This design was run with a modified .lib file in place of the original IHP SG13G2 PDK's. Gate delays, capacitances and power were changed (see the excerpt below), so these are not the results of the original IHP SG13G2. The PDK's .lef, .gds and wire RC files are unchanged.

## config.mk

```make
export PLATFORM = ihp-sg13g2
export DESIGN_NAME = conv_window_feeder
export DESIGN_NICKNAME = d
export VERILOG_FILES = /design/src/rtl/conv_pkg.sv /design/src/rtl/window_addr_gen.sv /design/src/rtl/conv_window_feeder.sv
export SDC_FILE = /design/constraint.sdc
export NUM_CORES = 1
export LEC_CHECK = 0
export BUFFER_PORTS_ARGS = -buffer_cell sg13g2_buf_2
export CORE_MARGIN = 20
export CORE_UTILIZATION = 54
export CTS_BUF_LIST = sg13g2_buf_4 sg13g2_buf_8 sg13g2_buf_16
export DETAILED_ROUTE_END_ITERATION = 12
export LIB_FILES = /design/modified/sg13g2_stdcell_typ_1p20V_25C.lib
export PLACE_DENSITY = 0.92
export SLEW_MARGIN = 40
export SYNTH_ARGS = -nofsm -noshare
export SYNTH_HDL_FRONTEND = slang
export SYNTH_SLANG_ARGS = --single-unit
```

## constraint.sdc

```tcl
create_clock -name clk -period 2.9 [get_ports clk]
set_input_delay 0.145 -clock clk [delete_from_list [all_inputs] [get_ports clk]]
set_output_delay 0.145 -clock clk [all_outputs]
set_load 0.03 [all_outputs]
```

## src/rtl/conv_pkg.sv

```systemverilog
// Shared convolution types and defaults, used by the window feeder and the PE.
package conv_pkg;

   localparam int unsigned KNL_SIZE_DEF     = 5;
   localparam int unsigned DATA_WIDTH_DEF   = 16;
   localparam int unsigned WEIGHT_WIDTH_DEF = 16;
   localparam int unsigned WGT_AW           = 5;

   typedef enum logic [1:0] {
      ST_IDLE  = 2'd0,
      ST_RUN   = 2'd1,
      ST_DRAIN = 2'd2
   } feeder_state_e;

   // Qualifiers travelling alongside each beat
   typedef struct packed {
      logic first;
      logic last;
      logic frame_last;
   } beat_tag_t;

   function automatic int unsigned cnt_width(input int unsigned n);
      return (n > 1) ? $clog2(n) : 1;
   endfunction

endpackage

```

## src/rtl/window_addr_gen.sv

```systemverilog
// Kernel/window position counters and picture/weight address arithmetic.
module window_addr_gen
   import conv_pkg::*;
#(
   parameter int unsigned KNL_SIZE   = KNL_SIZE_DEF,
   parameter int unsigned IMG_W      = 32,
   parameter int unsigned IMG_H      = 32,
   parameter int unsigned ADDR_WIDTH = 10
) (
   input  logic                  clk,
   input  logic                  rst_n,
   input  logic                  clear,
   input  logic                  step,
   output logic [ADDR_WIDTH-1:0] pic_addr_c,
   output logic [WGT_AW-1:0]     wgt_addr_c,
   output beat_tag_t             tag_c
);

   localparam int unsigned NWX = IMG_W - KNL_SIZE + 1;
   localparam int unsigned NWY = IMG_H - KNL_SIZE + 1;
   localparam int unsigned KW  = cnt_width(KNL_SIZE);
   localparam int unsigned XW  = cnt_width(NWX);
   localparam int unsigned YW  = cnt_width(NWY);

   logic [KW-1:0] kx, ky;
   logic [XW-1:0] win_x;
   logic [YW-1:0] win_y;
   logic          kx_last, ky_last, wx_last, wy_last;

   assign kx_last = (kx == KW'(KNL_SIZE - 1));
   assign ky_last = (ky == KW'(KNL_SIZE - 1));
   assign wx_last = (win_x == XW'(NWX - 1));
   assign wy_last = (win_y == YW'(NWY - 1));

   // Odometer: kx fastest, then ky, then win_x, then win_y
   always_ff @(posedge clk or negedge rst_n) begin
      if (!rst_n) begin
         kx    <= '0;
         ky    <= '0;
         win_x <= '0;
         win_y <= '0;
      end else if (clear) begin
         kx    <= '0;
         ky    <= '0;
         win_x <= '0;
         win_y <= '0;
      end else if (step) begin
         if (!kx_last) begin
            kx <= kx + KW'(1);
         end else begin
            kx <= '0;
            if (!ky_last) begin
               ky <= ky + KW'(1);
            end else begin
               ky <= '0;
               if (!wx_last) begin
                  win_x <= win_x + XW'(1);
               end else begin
                  win_x <= '0;
                  win_y <= wy_last ? '0 : win_y + YW'(1);
               end
            end
         end
      end
   end

   always_comb begin
      pic_addr_c = (ADDR_WIDTH'(win_y) + ADDR_WIDTH'(ky)) * ADDR_WIDTH'(IMG_W)
                 + ADDR_WIDTH'(win_x) + ADDR_WIDTH'(kx);
      wgt_addr_c = WGT_AW'(ky) * WGT_AW'(KNL_SIZE) + WGT_AW'(kx);
      tag_c.first      = (kx == '0) && (ky == '0);
      tag_c.last       = kx_last && ky_last;
      tag_c.frame_last = kx_last && ky_last && wx_last && wy_last;
   end

endmodule

```

## src/rtl/conv_window_feeder.sv

```systemverilog
// Streams KNL_SIZE x KNL_SIZE pixel/weight windows over an image to a PE.
module conv_window_feeder
   import conv_pkg::*;
#(
   parameter int unsigned KNL_SIZE     = KNL_SIZE_DEF,
   parameter int unsigned DATA_WIDTH   = DATA_WIDTH_DEF,
   parameter int unsigned WEIGHT_WIDTH = WEIGHT_WIDTH_DEF,
   parameter int unsigned IMG_W        = 32,
   parameter int unsigned IMG_H        = 32,
   parameter int unsigned ADDR_WIDTH   = 10
) (
   input  logic                    clk,
   input  logic                    rst_n,
   input  logic                    start,
   input  logic                    out_ready,
   output logic                    pic_rd_en,
   output logic [ADDR_WIDTH-1:0]   pic_addr,
   input  logic [DATA_WIDTH-1:0]   pic_rdata,
   output logic                    wgt_rd_en,
   output logic [WGT_AW-1:0]       wgt_addr,
   input  logic [WEIGHT_WIDTH-1:0] wgt_rdata,
   output logic [DATA_WIDTH-1:0]   picDat,
   output logic [WEIGHT_WIDTH-1:0] weightDat,
   output logic                    dat_valid,
   output logic                    win_first,
   output logic                    win_last,
   output logic                    frame_last,
   output logic                    busy,
   output logic                    done
);

   feeder_state_e         state, next_state;
   logic                  issue_c, clear_c;
   logic [ADDR_WIDTH-1:0] gen_pic_addr_c;
   logic [WGT_AW-1:0]     gen_wgt_addr_c;
   beat_tag_t             tag_c, tag_q;
   logic                  valid_q, busy_q, done_q;

   window_addr_gen #(
      .KNL_SIZE   (KNL_SIZE),
      .IMG_W      (IMG_W),
      .IMG_H      (IMG_H),
      .ADDR_WIDTH (ADDR_WIDTH)
   ) u_addr_gen (
      .clk        (clk),
      .rst_n      (rst_n),
      .clear      (clear_c),
      .step       (issue_c),
      .pic_addr_c (gen_pic_addr_c),
      .wgt_addr_c (gen_wgt_addr_c),
      .tag_c      (tag_c)
   );

   always_ff @(posedge clk or negedge rst_n) begin
      if (!rst_n) state <= ST_IDLE;
      else        state <= next_state;
   end

   // DRAIN lasts exactly the cycle in which the final read's data returns
   always_comb begin
      next_state = state;
      case (state)
         ST_IDLE:  if (start) next_state = ST_RUN;
         ST_RUN:   if (issue_c && tag_c.frame_last) next_state = ST_DRAIN;
         ST_DRAIN: next_state = ST_IDLE;
         default:  next_state = ST_IDLE;
      endcase
   end

   always_comb begin
      issue_c = 1'b0;
      clear_c = 1'b0;
      case (state)
         ST_IDLE: clear_c = start;
         ST_RUN:  issue_c = out_ready;
         default: ;
      endcase
   end

   // Beat qualifiers follow the read by one cycle, matching memory latency
   always_ff @(posedge clk or negedge rst_n) begin
      if (!rst_n) begin
         valid_q <= 1'b0;
         tag_q   <= '0;
         busy_q  <= 1'b0;
         done_q  <= 1'b0;
      end else begin
         valid_q <= issue_c;
         tag_q   <= issue_c ? tag_c : '0;
         busy_q  <= (next_state != ST_IDLE);
         done_q  <= (state == ST_DRAIN);
      end
   end

   assign pic_rd_en  = issue_c;
   assign wgt_rd_en  = issue_c;
   assign pic_addr   = issue_c ? gen_pic_addr_c : '0;
   assign wgt_addr   = issue_c ? gen_wgt_addr_c : '0;
   assign picDat     = valid_q ? pic_rdata : '0;
   assign weightDat  = valid_q ? wgt_rdata : '0;
   assign dat_valid  = valid_q;
   assign win_first  = tag_q.first;
   assign win_last   = tag_q.last;
   assign frame_last = tag_q.frame_last;
   assign busy       = busy_q;
   assign done       = done_q;

endmodule

```

## ihp-sg13g2_excerpts/config.mk

```make
# From ihp-sg13g2/config.mk (excerpt)
# A value set with ?= is a default, which the design's own settings replace.
export DONT_USE_CELLS += \
sg13g2_lgcp_1 \
sg13g2_sighold \
sg13g2_slgcp_1 \
sg13g2_dfrbp_2
export MIN_ROUTING_LAYER    ?= Metal2
export MAX_ROUTING_LAYER    ?= Metal5
```

## ihp-sg13g2_excerpts/tech.lef

```lef
# From ihp-sg13g2/lef/sg13g2_tech.lef (excerpt)
LAYER Metal2
  TYPE ROUTING ;
  DIRECTION VERTICAL ;
  PITCH 0.48 ;
  WIDTH 0.20 ;
END Metal2
LAYER Metal3
  TYPE ROUTING ;
  DIRECTION HORIZONTAL ;
  PITCH 0.42 ;
  WIDTH 0.20 ;
END Metal3
LAYER Metal4
  TYPE ROUTING ;
  DIRECTION VERTICAL ;
  PITCH 0.48 ;
  WIDTH 0.20 ;
END Metal4
LAYER Metal5
  TYPE ROUTING ;
  DIRECTION HORIZONTAL ;
  PITCH 0.42 ;
  WIDTH 0.20 ;
END Metal5
# From ihp-sg13g2/lef/sg13g2_stdcell.lef (excerpt)
SITE CoreSite
  CLASS CORE ;
  SIZE 0.48 BY 3.78 ;
END CoreSite
```

## ihp-sg13g2_excerpts/setRC.tcl

```tcl
# From ihp-sg13g2/setRC.tcl (excerpt)
# kohm/um and pF/um, for estimates until the routed wires are extracted.
set_layer_rc -layer Metal2 -resistance 2.53519E-03 -capacitance 1.69121E-04
set_layer_rc -layer Metal3 -resistance 1.54329E-03 -capacitance 1.82832E-04
set_layer_rc -layer Metal4 -resistance 6.31424E-04 -capacitance 1.66454E-04
set_layer_rc -layer Metal5 -resistance 6.84051E-04 -capacitance 8.57431E-05
set_wire_rc -signal -resistance 2.07259E-03 -capacitance 1.73072E-04
set_wire_rc -clock -resistance 2.48603E-03 -capacitance 1.44812E-04
```

## ihp-sg13g2_excerpts/modified/cells.lib

```liberty
/* modified .lib (not the original values) */
/* Excerpt of the modified library that the flow read. It holds, for a selection of cell families,
   the type with the most instances after synthesis of the first run. It also covers part of the
   worst setup path after layout of the first run. Some of that path's arcs have their delay table,
   with only the index points near the path's slews and loads. Where several tables fit an arc's
   edges, the slowest sets its delay; tables that set no delay on this path are left out. Further
   tables are examples, with their first few index points only. Other cells, attributes and tables
   are omitted. */
/* /design/modified/sg13g2_stdcell_typ_1p20V_25C.lib (modified) */
library (sg13g2_stdcell_typ_1p20V_25C) {
  delay_model : table_lookup;
  capacitive_load_unit (1,pf);
  leakage_power_unit : "1pW";
  time_unit : "1ns";
  voltage_unit : "1V";
  input_threshold_pct_fall : 50;
  input_threshold_pct_rise : 50;
  nom_voltage : 1.2;
  output_threshold_pct_fall : 50;
  output_threshold_pct_rise : 50;
  slew_lower_threshold_pct_fall : 20;
  slew_lower_threshold_pct_rise : 20;
  slew_upper_threshold_pct_fall : 80;
  slew_upper_threshold_pct_rise : 80;
  power_lut_template (POWER_7x7ds1) {
    variable_1 : input_transition_time;
    variable_2 : total_output_net_capacitance;
  }
  lu_table_template (TIMING_DELAY_7x7ds1) {
    variable_1 : input_net_transition;
    variable_2 : total_output_net_capacitance;
  }
  power_lut_template (passive_POWER_7x1ds1) {
    variable_1 : input_transition_time;
  }
  cell (sg13g2_a21oi_1) {
    area : 9.072;
    cell_leakage_power : 44.646;
    pin (Y) {
      direction : "output";
      function : "!((A1*A2)+B1)";
    }
    pin (A1) {
      direction : "input";
      capacitance : 0.00379754;
    }
    pin (A2) {
      direction : "input";
      capacitance : 0.00384236;
    }
    pin (B1) {
      direction : "input";
      capacitance : 0.00362665;
    }
  }
  cell (sg13g2_a22oi_1) {
    area : 10.8486;
    pin (Y) {
      direction : "output";
      function : "!((A1*A2)+(B1*B2))";
      timing () {
        related_pin : "A1";
        timing_sense : negative_unate;
        timing_type : combinational;
        when : "(A2 * B1)";
        cell_fall (TIMING_DELAY_7x7ds1) {
          index_1 ("0.0186, 0.0966, 0.174, 0.3294");
          index_2 ("0.001, 0.0234");
          values ( \
            "0.0480479, 0.150844", \
            "0.0821731, 0.196246", \
            "0.104184, 0.236649", \
            "0.135177, 0.301122" \
          );
        }
      }
    }
    pin (A1) {
      direction : "input";
      capacitance : 0.00391055;
    }
    pin (A2) {
      direction : "input";
      capacitance : 0.00390057;
    }
    pin (B1) {
      direction : "input";
      capacitance : 0.00382772;
    }
    pin (B2) {
      direction : "input";
      capacitance : 0.00379939;
    }
  }
  cell (sg13g2_and2_1) {
    area : 9.072;
    cell_leakage_power : 86.6943;
    pin (X) {
      direction : "output";
      function : "(A*B)";
      internal_power () {
        related_pin : "B";
        rise_power (POWER_7x7ds1) {
          index_1 ("0.0186, 0.0966, 0.174");
          index_2 ("0.001, 0.0234, 0.039");
          values ( \
            "0.0061981, 0.00651733, 0.00651919", \
            "0.00600255, 0.00628832, 0.00636473", \
            "0.00596693, 0.00620514, 0.00623271" \
          );
        }
      }
    }
    pin (A) {
      direction : "input";
      capacitance : 0.0029748;
    }
    pin (B) {
      direction : "input";
      capacitance : 0.00296726;
    }
  }
  cell (sg13g2_and4_1) {
    area : 14.5152;
    pin (X) {
      direction : "output";
      function : "(A*B*C*D)";
      timing () {
        related_pin : "C";
        timing_sense : positive_unate;
        timing_type : combinational;
        cell_rise (TIMING_DELAY_7x7ds1) {
          index_1 ("0.174, 0.3294");
          index_2 ("0.001, 0.0234");
          values ( \
            "0.205973, 0.299936", \
            "0.243679, 0.341149" \
          );
        }
      }
    }
    pin (A) {
      direction : "input";
      capacitance : 0.00277263;
    }
    pin (B) {
      direction : "input";
      capacitance : 0.00292007;
    }
    pin (C) {
      direction : "input";
      capacitance : 0.00291469;
    }
    pin (D) {
      direction : "input";
      capacitance : 0.00292401;
    }
  }
  cell (sg13g2_buf_1) {
    area : 7.2576;
    cell_leakage_power : 52.9522;
    pin (X) {
      direction : "output";
      function : "A";
    }
    pin (A) {
      direction : "input";
      capacitance : 0.00226339;
    }
  }
  cell (sg13g2_buf_2) {
    area : 9.072;
    pin (X) {
      direction : "output";
      function : "A";
      timing () {
        related_pin : "A";
        timing_sense : positive_unate;
        timing_type : combinational;
        cell_rise (TIMING_DELAY_7x7ds1) {
          index_1 ("0.0186, 0.0966");
          index_2 ("0.001, 0.0468");
          values ( \
            "0.0454153, 0.102224", \
            "0.0757418, 0.133426" \
          );
        }
      }
    }
    pin (A) {
      direction : "input";
      capacitance : 0.00261926;
    }
  }
  cell (sg13g2_dfrbpq_1) {
    area : 48.9888;
    cell_leakage_power : 250.153;
    pin (Q) {
      direction : "output";
      function : "IQ";
      timing () {
        related_pin : "CLK";
        timing_sense : non_unate;
        timing_type : rising_edge;
        cell_rise (TIMING_DELAY_7x7ds1) {
          index_1 ("0.0186, 0.0966");
          index_2 ("0.0234, 0.039, 0.0648");
          values ( \
            "0.243712, 0.291359, 0.370416", \
            "0.285672, 0.333447, 0.412111" \
          );
        }
      }
    }
    pin (CLK) {
      direction : "input";
      capacitance : 0.00365598;
      internal_power () {
        rise_power (passive_POWER_7x1ds1) {
          index_1 ("0.0186, 0.0966");
          values ( \
            "0.00950025, 0.00916803" \
          );
        }
      }
    }
    pin (D) {
      direction : "input";
      capacitance : 0.0018739;
    }
    pin (RESET_B) {
      direction : "input";
      capacitance : 0.00671439;
    }
    ff (IQ,IQN) {
      clear : "RESET_B'";
      clocked_on : "CLK";
      next_state : "D";
    }
  }
  cell (sg13g2_inv_1) {
    area : 5.4432;
    cell_leakage_power : 54.1828;
    pin (Y) {
      direction : "output";
      function : "!(A)";
      timing () {
        related_pin : "A";
        timing_sense : negative_unate;
        timing_type : combinational;
        cell_rise (TIMING_DELAY_7x7ds1) {
          index_1 ("0.0186, 0.0966, 0.174");
          index_2 ("0.001, 0.0234");
          values ( \
            "0.0160405, 0.0662196", \
            "0.0310701, 0.0993556", \
            "0.0385783, 0.125603" \
          );
        }
      }
    }
    pin (A) {
      direction : "input";
      capacitance : 0.00295347;
    }
  }
  cell (sg13g2_mux2_1) {
    area : 18.144;
    cell_leakage_power : 172.437;
    pin (X) {
      direction : "output";
      function : "(!S*A0)+(S*A1)";
      timing () {
        related_pin : "A0";
        timing_sense : positive_unate;
        timing_type : combinational;
        cell_rise (TIMING_DELAY_7x7ds1) {
          index_1 ("0.0186, 0.0966");
          index_2 ("0.001, 0.0234");
          values ( \
            "0.0513233, 0.0972002", \
            "0.0743939, 0.120487" \
          );
        }
      }
    }
    pin (A0) {
      direction : "input";
      capacitance : 0.00330885;
    }
    pin (A1) {
      direction : "input";
      capacitance : 0.00343269;
    }
    pin (S) {
      direction : "input";
      capacitance : 0.00600987;
    }
  }
  cell (sg13g2_nand2_1) {
    area : 7.2576;
    cell_leakage_power : 35.7481;
    pin (Y) {
      direction : "output";
      function : "!(A*B)";
      timing () {
        related_pin : "A";
        timing_sense : negative_unate;
        timing_type : combinational;
        cell_rise (TIMING_DELAY_7x7ds1) {
          index_1 ("0.0186, 0.0966");
          index_2 ("0.001, 0.0234, 0.039");
          values ( \
            "0.0170385, 0.0651452, 0.097572", \
            "0.0327792, 0.0971347, 0.130718" \
          );
        }
      }
    }
    pin (A) {
      direction : "input";
      capacitance : 0.00294365;
    }
    pin (B) {
      direction : "input";
      capacitance : 0.00303768;
    }
  }
  cell (sg13g2_nor2_1) {
    area : 7.2576;
    cell_leakage_power : 42.291;
    pin (Y) {
      direction : "output";
      function : "!(A+B)";
    }
    pin (A) {
      direction : "input";
      capacitance : 0.00389207;
    }
    pin (B) {
      direction : "input";
      capacitance : 0.0037364;
    }
  }
  cell (sg13g2_nor3_1) {
    area : 9.072;
    pin (Y) {
      direction : "output";
      function : "!(A+B+C)";
      timing () {
        related_pin : "C";
        timing_sense : negative_unate;
        timing_type : combinational;
        cell_rise (TIMING_DELAY_7x7ds1) {
          index_1 ("0.0186, 0.0966");
          index_2 ("0.001, 0.0234");
          values ( \
            "0.0571688, 0.266139", \
            "0.0831251, 0.296733" \
          );
        }
      }
    }
    pin (A) {
      direction : "input";
      capacitance : 0.00385405;
    }
    pin (B) {
      direction : "input";
      capacitance : 0.00386849;
    }
    pin (C) {
      direction : "input";
      capacitance : 0.00371041;
    }
  }
  cell (sg13g2_o21ai_1) {
    area : 9.072;
    cell_leakage_power : 87.3816;
    pin (Y) {
      direction : "output";
      function : "!((A1+A2)*B1)";
      timing () {
        related_pin : "A1";
        timing_sense : negative_unate;
        timing_type : combinational;
        cell_rise (TIMING_DELAY_7x7ds1) {
          index_1 ("0.0186, 0.0966, 0.174");
          index_2 ("0.001, 0.0234");
          values ( \
            "0.0661731, 0.221391", \
            "0.0943948, 0.253472", \
            "0.112745, 0.280927" \
          );
        }
      }
    }
    pin (A1) {
      direction : "input";
      capacitance : 0.00354013;
    }
    pin (A2) {
      direction : "input";
      capacitance : 0.00350763;
    }
    pin (B1) {
      direction : "input";
      capacitance : 0.00337011;
    }
  }
  cell (sg13g2_or3_1) {
    area : 12.7008;
    cell_leakage_power : 92.6615;
    pin (X) {
      direction : "output";
      function : "(A+B+C)";
      timing () {
        related_pin : "A";
        timing_sense : positive_unate;
        timing_type : combinational;
        cell_rise (TIMING_DELAY_7x7ds1) {
          index_1 ("0.0186, 0.0966, 0.174");
          index_2 ("0.001, 0.0234");
          values ( \
            "0.065202, 0.133519", \
            "0.106496, 0.175212", \
            "0.134571, 0.20439" \
          );
        }
      }
    }
    pin (A) {
      direction : "input";
      capacitance : 0.00274988;
    }
    pin (B) {
      direction : "input";
      capacitance : 0.00267929;
    }
    pin (C) {
      direction : "input";
      capacitance : 0.00254726;
    }
  }
  cell (sg13g2_xnor2_1) {
    area : 14.5152;
    cell_leakage_power : 155.814;
    pin (Y) {
      direction : "output";
      function : "!(A^B)";
      timing () {
        related_pin : "A";
        timing_sense : non_unate;
        timing_type : combinational;
        cell_rise (TIMING_DELAY_7x7ds1) {
          index_1 ("0.0186, 0.0966");
          index_2 ("0.001, 0.0234");
          values ( \
            "0.0669072, 0.22929", \
            "0.100783, 0.268857" \
          );
        }
      }
      internal_power () {
        related_pin : "B";
        rise_power (POWER_7x7ds1) {
          index_1 ("0.0186, 0.0966");
          index_2 ("0.001, 0.0234");
          values ( \
            "0.00501144, 0.00499061", \
            "0.00479901, 0.00489833" \
          );
        }
      }
    }
    pin (A) {
      direction : "input";
      capacitance : 0.0069148;
    }
    pin (B) {
      direction : "input";
      capacitance : 0.00625862;
    }
  }
}
```

Results with the modified .lib:
# Cells and area after synthesis of the first run, for the excerpt's cell types
# synth_cells_by_type
lib_cell	count	total_area_um2
and2_1	34	308.4
nor2_1	30	217.7
dfrbpq_1	23	1126.7
nand2_1	23	166.9
o21ai_1	19	172.4
buf_1	18	130.6
xnor2_1	17	246.8
a21oi_1	16	145.2
inv_1	13	70.8
nor3_1	10	90.7
a22oi_1	5	54.2
mux2_1	3	54.4
and4_1	2	29.0
or3_1	2	25.4
buf_2	1	9.1
other types (14)	44	524.4
total	260	3372.8

# Worst setup path after layout of the first run, arc by arc
# Extracted parasitics: loads include the wires, and delays are computed at the effective capacitance, not at the whole load.
# layout_path_start
path_type	register -> output
launch_clk_at_ns	0.1509
# layout_path_arcs
lib_cell	arc	edge_in_out	wire_delay_in_ns	in_slew_ns	fanout	load_cap_pF	arc_delay_ns
dfrbpq_1	CLK to Q	rise to rise	0.0000	0.0365	6	0.0336	0.2843
a22oi_1	A1 to Y	rise to fall	0.0002	0.1556	2	0.0161	0.1853
o21ai_1	A1 to Y	fall to rise	0.0003	0.1432	4	0.0167	0.2206
and4_1	C to X	rise to rise	0.0002	0.1962	3	0.0162	0.2753
o21ai_1	A2 to Y	rise to fall	0.0001	0.0998	2	0.0080	0.0957
and3_1	C to X	fall to fall	0.0001	0.0850	1	0.0048	0.1243
nor3_1	C to Y	fall to rise	0.0000	0.0320	1	0.0036	0.0864
buf_2	A to X	rise to rise	0.0000	0.0914	1	0.0376	0.1192
# layout_path_end
t_arrival_ns	1.5436
required_time_ns	2.7550
slack_ns	1.2114

Results with the modified .lib:
==> impl_metrics.ini, run 1 <==
[run_status]
outcome = complete, no violations

[detailed_routing]
via_count = 1991
wl_per_cell_um = 23.1
antenna_left = 0
drtIter0Drc = 98
drt_pass1_iterations = 4
avgViaCountPerCell = 5.56
wirelength_um = 8270
route.detailed.drc = 0

[clocking]
clk_latency_ns = 0.15
cts_buffer_depth = 2
clk_pin_slew_ns = 0.04
cts_setup_buffers = 0
cts_tree = built
cts.sink_count = 23
cts_max_level = 2
numCtsBuffers = 5
cts_resized = 0
postCtsHoldBufs = 0
cts_root_buf = buf_4

[worst_hold_path]
worstHoldPathType = input pin to flop

[cells_and_area]
fill_cells = 313
layout_common_cells = buf_2 (90), and2_1 (34), nor2_1 (30)
drive_gt1_share_pct = 27.4
mostFrequentLayoutCell = buf_2
finalNetCount = 395
diodes = 0
ff_latch_area_um2 = 1130
areaGrowthSynthToFinish_pct = 26.0
multi_input_area_um2 = 1970

[setup_path]
critical_path_class = flop to primary output
critical_path.slowest_cell = dfrbpq_1
endpoint = pic_addr[6]
path_buf_inv = 1
worstPathArrival_ns = 1.54
cpPeakStageDelay_ns = 0.28
crit_chain = a22oi_1, o21ai_1, and4_1, o21ai_1, and3_1, nor3_1, buf_2
r2r_end = u_addr_gen.win_y[1]$_DFFE_PN0P_
path_depth = 7
end_kind = primary output
cp_max_fo = 6
required_ns = 2.76
cp_top_family = compound AO/OA/AOI/OAI gates
cp_common_cell = o21ai_1
rrSetupSlack_ns = 1.41
worst-r2r-cell-count = 8
critPathLaunch = u_addr_gen.win_x[0]$_DFFE_PN0P_
crit_path_start_kind = flop
timing.rr.start = u_addr_gen.kx[2]$_DFFE_PN0P_

[global_routing]
grt_overflow_total = 0
grt_start_max_net_pins = 9
grt_pass1_vias = 1925
grt_usage_pct = 7.76
grt_pass1_wl_um = 12400
antenna_found_initial = 0

[die]
die-area_um2 = 14200
coreArea_um2 = 5950
ios = 91
rows = 20
n_tap_cell = 0
die_h_um = 119
die_width_um = 119
initial_core_util_pct = 56.7

[timing]
drv_fanout = 0
period_share_pct = 58.2
fin_setup_tns_ns = 0
maxSlewViolCount = 0
finClkSkew_ns = 0.00414
max_slew_margin_pct = 80.0
hold_viol = 0
period_minus_slack_ns = 1.69
rsz0062_at_grt = no
tightest_slew_ns = 0.501
fmax_mhz = 592
setup_violations = 0

[logic_synthesis]
synth_area_per_cell_um2 = 13.0
yosys_register_bits = 23
ys_seq_area_share_pct = 33.4
yosys_warnings = 1
ys_types = 29
netlist_area_um2 = 3370
syn_nets = 296
netlist_instances = 260

[placement]
portBuffers = 90
gp_congestion = 0.613
dp_hpwl_um = 7030

[power_and_ir_drop]
total_power_mw = 1.20
ir_worst_vdd_mv = 3.12
p_per_area_nw_per_um2 = 283
leakagePower_nw = 79.3

[job]
cap_violations = 0
## per-stage QoR
step                setup WS (ns)  std cells  util, %  area (µm²)  hold slack, ns
floorplan                    1.44        260        -        3370           0.252
global placement             1.48        352     70.0        4160           0.341
detailed placement           1.41        352     70.0        4160           0.343
CTS                          1.22        358     71.4        4250           0.190
global route                 1.11        358     71.4        4250           0.193
finish                       1.21        358     71.4        4250           0.191
## area by class of cell
type / count / area share, %
Clock buffer: 6 / 2.05
Inverter: 13 / 1.66
Multi-Input combinational cell: 201 / 46.3
Sequential cell: 23 / 26.5
Timing Repair Buffer: 115 / 23.5
## cells in the mapped netlist
cell / count / area share (%)
nor2_1: 30 / 6.5
nor4_1: 1 / 0.32
and2_1: 34 / 9.1
nand3b_1: 3 / 1.1
o21ai_1: 19 / 5.1
nand2_1: 23 / 4.9
nand3_1: 9 / 2.4
a221oi_1: 2 / 0.86
or2_1: 1 / 0.27
buf_8: 1 / 0.70
a21oi_1: 16 / 4.3
a22oi_1: 5 / 1.6
inv_1: 13 / 2.1
dfrbpq_1: 23 / 33
xnor2_1: 17 / 7.3
or3_1: 2 / 0.75
nor2b_1: 3 / 0.81
buf_4: 3 / 1.3
nor3_2: 2 / 0.97
and4_1: 2 / 0.86
nand2b_1: 4 / 1.1
mux2_1: 3 / 1.6
nor3_1: 10 / 2.7
and3_1: 1 / 0.38
a21o_1: 3 / 1.1
xor2_1: 6 / 2.6
nand4_1: 5 / 1.6
buf_1: 18 / 3.9
buf_2: 1 / 0.27
## worst min path at each step
stage                             startpoint        endpoint  slack (ns)  cells past startpoint
after floorplan                        rst_n  busy$_DFF_PN0_        0.25                      0
after global placement                 start  busy$_DFF_PN0_        0.34                      3
after detailed placement  state[0]$_DFF_PN0_  done$_DFF_PN0_        0.34                      1
after CTS                              start  busy$_DFF_PN0_        0.19                      3
after global routing                   start  busy$_DFF_PN0_        0.19                      3
final                                  start  busy$_DFF_PN0_        0.19                      3
## registers in the layout (all words and copies together), names as in the netlist
signal and count:
u_addr_gen.win_x 5, u_addr_gen.win_y 5, u_addr_gen.kx 3, u_addr_gen.ky 3, state 2, busy 1, dat_valid 1, done 1
win_first 1, win_last 1
## report_power, final
group	internal [mW]	switching, mW	total, mW
Clock	0.0473	0.0780	0.125
Sequential	0.430	0.0480	0.478
Combinational	0.160	0.439	0.599
Total	0.638	0.565	1.20
## logic make-up after synthesis
logic type             synth area share [%]
AO/OA/AOI/OAI                          13.0
buffers and inverters                  8.23
AND/OR/NAND/NOR                        33.8
XOR/XNOR                               9.90
flip-flops                             33.4
multiplexers                           1.61
## per-layer routing
| layer | up-vias | track usage, % | share of wire [%] | wire (µm) |
|---|---|---|---|---|
| Metal1 | 1067 | - | - | - |
| Metal2 | 898 | 17.6 | 46 | 3770 |
| Metal3 | 26 | 13.9 | 53 | 4400 |
| Metal4 | 0 | 0 | 1.3 | 106 |
| Metal5 | - | 0 | 0 | 0 |
## worst reg2reg max path, stage by stage (launching register included)
cell,delay [ns]
dfrbpq_1,0.24
buf_1,0.16
nand2b_1,0.09
or3_1,0.23
nor3_2,0.16
buf_1,0.15
nand3_1,0.10
xnor2_1,0.15
nor2_1,0.07
Power figures use the tool's default switching activity.
==> inputs of run 2 (changes only) <==
Settings changed: CORE_UTILIZATION 54 to 50, PLACE_DENSITY 0.92 to 0.86.
Clock period 2.9 ns to 1.76 ns, I/O delays scaled along.
Results with the modified .lib:
==> impl_metrics.ini, run 2 (synthesized netlist as in run 1, its figures left out) <==
[global_routing]
grt_pass1_vias = 1965
grt_usage_pct = 7.27
grt_start_max_net_pins = 9
grt_overflow_total = 0
grt_pass1_wl_um = 12300
antenna_found_initial = 0

[cells_and_area]
top_regs = u_addr_gen.win_x x5, u_addr_gen.win_y x5
mostFrequentLayoutCell = buf_2
fin_cells = 361
finalNetCount = 398
drive_gt1_share_pct = 27.4
diodes = 0
layout_common_cells = buf_2 (91), and2_1 (34), nor2_1 (30)
areaGrowthSynthToFinish_pct = 26.7

[setup_path]
r2r_end = u_addr_gen.win_y[3]$_DFFE_PN0P_
critical_path_class = flop to primary output
end_kind = primary output
worst-r2r-cell-count = 7
timing.rr.start = u_addr_gen.kx[1]$_DFFE_PN0P_
rrSetupSlack_ns = 0.30
worstPathArrival_ns = 1.49
cp_max_fo = 6
required_ns = 1.67
crit_path_start_kind = flop

[placement]
gp_congestion = 0.488
dp.cells = 355
dp_slack_ns = 0.341
dp_hpwl_um = 6940
portBuffers = 90

[clocking]
postCtsHoldBufs = 0
cts_resized = 0
cts_root_buf = buf_4
clk_pin_slew_ns = 0.04
cts.sink_count = 23
cts_buffer_depth = 2
cts_setup_buffers = 0
cts_tree = built
clk_latency_ns = 0.15
cts_max_level = 2
numCtsBuffers = 5

[die]
die-area_um2 = 14900
coreArea_um2 = 6480
initial_core_util_pct = 52.1
rows = 21
ios = 91
n_tap_cell = 0
die_h_um = 122
die_width_um = 122

[detailed_routing]
wl_per_cell_um = 22.4
drt_pass1_iterations = 4
route.detailed.drc = 0
avgViaCountPerCell = 5.55
via_count = 2002
antenna_left = 0
wirelength_um = 8080
drtIter0Drc = 136

[timing]
maxSlewViolCount = 0
setup_slack_ns = 0.180
finClkSkew_ns = 0.00466
setup_violations = 0
holdWs_ns = 0.134
fin_setup_tns_ns = 0
period_minus_slack_ns = 1.58
max_slew_margin_pct = 84.4
tightest_slew_ns = 0.390
hold_viol = 0
drv_fanout = 0
period_share_pct = 89.8
rsz0062_at_grt = no
fmax_mhz = 633

[worst_hold_path]
holdPathEnd = busy$_DFF_PN0_
holdPathStages = 3
min_from = start
worstHoldPathType = input pin to flop

[power_and_ir_drop]
ir_worst_vdd_mv = 3.79
total_power_mw = 1.96
leakagePower_nw = 101
p_per_area_nw_per_um2 = 459

[run_status]
outcome = complete, no violations

[job]
cap_violations = 0
==> run 2: cell count changes in the layout (fill, tap and decap cells not counted), sizes merged <==
cell | before | now
buf | 121 | 124
==> run 2: power breakdown <==
part	total (mW)	switching, mW	internal (mW)
clock	0.204	0.126	0.0779
sequential	0.775	0.0657	0.709
combinational	0.981	0.715	0.266
total	1.96	0.907	1.05
==> run 2: area by class of cell <==
cell class	instances	area [µm²]
clock buffer	6	87.1
sequential	23	1130
timing repair buffer	118	1020
multi-input combinational	201	1970
inverter	13	70.8
fill	352	2200
==> run 2: through the flow <==
stage	area, µm²	util, %
after global routing	4270	66.0
after detailed placement	4190	64.6
after CTS	4270	66.0
after global placement	4190	64.6
final	4270	66.0
after floorplan	3370	-
==> run 2: per-layer routing <==
metal / wire length [µm] / global-route usage (%) / up-vias
Metal5: 0 / 0 / -
Metal4: 208 / 0 / 0
Metal3: 4080 / 12.3 / 52
Metal2: 3780 / 17.3 / 877
Metal1: - / - / 1073
==> run 2: worst max path at each step <==
stage | cells after the start | start | slack, ns | endpoint
floorplan | 8 | state[1]$_DFF_PN0_ | 0.30 | u_addr_gen.win_y[3]$_DFFE_PN0P_
global placement | 7 | u_addr_gen.win_x[0]$_DFFE_PN0P_ | 0.39 | pic_addr[6]
detailed placement | 7 | u_addr_gen.kx[1]$_DFFE_PN0P_ | 0.34 | u_addr_gen.win_y[3]$_DFFE_PN0P_
CTS | 7 | u_addr_gen.win_x[0]$_DFFE_PN0P_ | 0.17 | pic_addr[6]
global route | 7 | u_addr_gen.win_x[0]$_DFFE_PN0P_ | 0.06 | pic_addr[6]
finish | 7 | u_addr_gen.win_x[0]$_DFFE_PN0P_ | 0.18 | pic_addr[6]
==> run 2: critical path, stage by stage, from the launching register on <==
cell	delay (ns)
dfrbpq_1	0.28
a22oi_1	0.14
o21ai_1	0.20
and4_1	0.29
o21ai_1	0.10
and3_1	0.13
nor3_1	0.08
buf_2	0.11
==> inputs of run 3 (changes only) <==
Settings changed: CORE_MARGIN 20 to 25.
Results with the modified .lib:
==> impl_metrics.ini, run 3 (synthesized netlist as in run 1, its figures left out) <==
[run_status]
outcome = complete, no violations

[detailed_routing]
wl_per_cell_um = 24.0
route.detailed.drc = 0
drtIter0Drc = 180
via_count = 2051
drt_pass1_iterations = 4
wirelength_um = 8630
avgViaCountPerCell = 5.70
antenna_left = 0

[power_and_ir_drop]
p_per_area_nw_per_um2 = 460
leakagePower_nw = 103
ir_worst_vdd_mv = 12.2

[setup_path]
required_ns = 1.67
end_kind = primary output
crit_path_start_kind = flop
cp_max_fo = 6
critical_path_class = flop to primary output
worstPathArrival_ns = 1.52

[cells_and_area]
fin_area_um2 = 4270
mostFrequentLayoutCell = buf_2
top_regs = u_addr_gen.win_x x5, u_addr_gen.win_y x5
diodes = 0
drive_gt1_share_pct = 27.2
finalNetCount = 397
layout_common_cells = buf_2 (90), and2_1 (34), nor2_1 (30)
fin_cells = 360
areaGrowthSynthToFinish_pct = 26.5

[timing]
drv_fanout = 0
maxSlewViolCount = 0
fin_setup_tns_ns = 0
max_slew_margin_pct = 81.0
fmax_mhz = 621
setup_violations = 0
hold_viol = 0
rsz0062_at_grt = no
period_minus_slack_ns = 1.61
finClkSkew_ns = 0.00397
holdWs_ns = 0.105
tightest_slew_ns = 0.476
period_share_pct = 91.4

[global_routing]
grt_start_max_net_pins = 9
grt_pass1_wl_um = 13200
grt_pass1_vias = 1992
antenna_found_initial = 0
grt_overflow_total = 0
grt_usage_pct = 6.69

[clocking]
cts_tree = built
cts_buffer_depth = 2
cts_max_level = 2
clk_pin_slew_ns = 0.04
cts_setup_buffers = 0
cts_root_buf = buf_4
numCtsBuffers = 5
cts_resized = 0
postCtsHoldBufs = 0
cts.sink_count = 23
clk_latency_ns = 0.16

[die]
rows = 21
initial_core_util_pct = 52.1
coreArea_um2 = 6480
ios = 91
die_width_um = 132
die_h_um = 132
n_tap_cell = 0
die-area_um2 = 17500

[placement]
dpl-instance-area_um2 = 4180
dp_hpwl_um = 7430
gp_congestion = 0.646
dp.cells = 354
portBuffers = 90

[job]
cap_violations = 0

[worst_hold_path]
worstHoldPathType = input pin to asynchronous set/reset pin
run 3: cell count changes in the layout (fill, tap and decap cells not counted):
cell   delta
buf_2     -1
run 3: final timing paths:
path	from	endpoint	slack (ns)	cells after the start
setup / recovery	u_addr_gen.win_x[0]$_DFFE_PN0P_	pic_addr[6]	0.15	7
hold / removal	rst_n	state[1]$_DFF_PN0_	0.10	1
setup reg to reg	u_addr_gen.kx[1]$_DFFE_PN0P_	u_addr_gen.win_y[3]$_DFFE_PN0P_	0.29	7
hold reg to reg	state[0]$_DFF_PN0_	done$_DFF_PN0_	0.35	1
max in group asynchronous	rst_n	u_addr_gen.win_x[1]$_DFFE_PN0P_	1.17	3
min in group clk	start	busy$_DFF_PN0_	0.13	3
run 3: stage by stage:
stage               utilization, %  setup slack [ns]  power, mW
floorplan                        -             0.305       1.52
finish                        65.9             0.151       1.96
global placement              64.5             0.406       1.75
CTS                           65.9             0.159       1.97
global route                  65.9            0.0299       2.12
detailed placement            64.5             0.320       1.77
run 3: worst max-delay path: stages, from the launching register on:
cell      delay [ns]
dfrbpq_1        0.28
a22oi_1         0.15
o21ai_1         0.20
and4_1          0.28
o21ai_1         0.10
and3_1          0.13
nor3_1          0.11
buf_2           0.12
run 3: cell type report:
type                    count  area [µm²]
repair buffers            117        1010
flip-flops and latches     23        1130
inverters                  13        70.8
fillers                   339        2210
multi-input cells         201        1970
clock buffers               6        87.1
run 3: metal layers:
layer / routed length, µm / track usage, % / vias to the layer above
Metal5: 0 / 0 / -
Metal4: 251 / 0 / 0
Metal3: 4390 / 12.2 / 59
Metal2: 3980 / 14.7 / 913
Metal1: - / - / 1079
run 3: where the power goes:
group	internal, mW	total [mW]	switching [mW]
Combinational	0.266	0.977	0.711
Clock	0.0779	0.206	0.128
Sequential	0.709	0.780	0.0710
Total	1.05	1.96	0.910
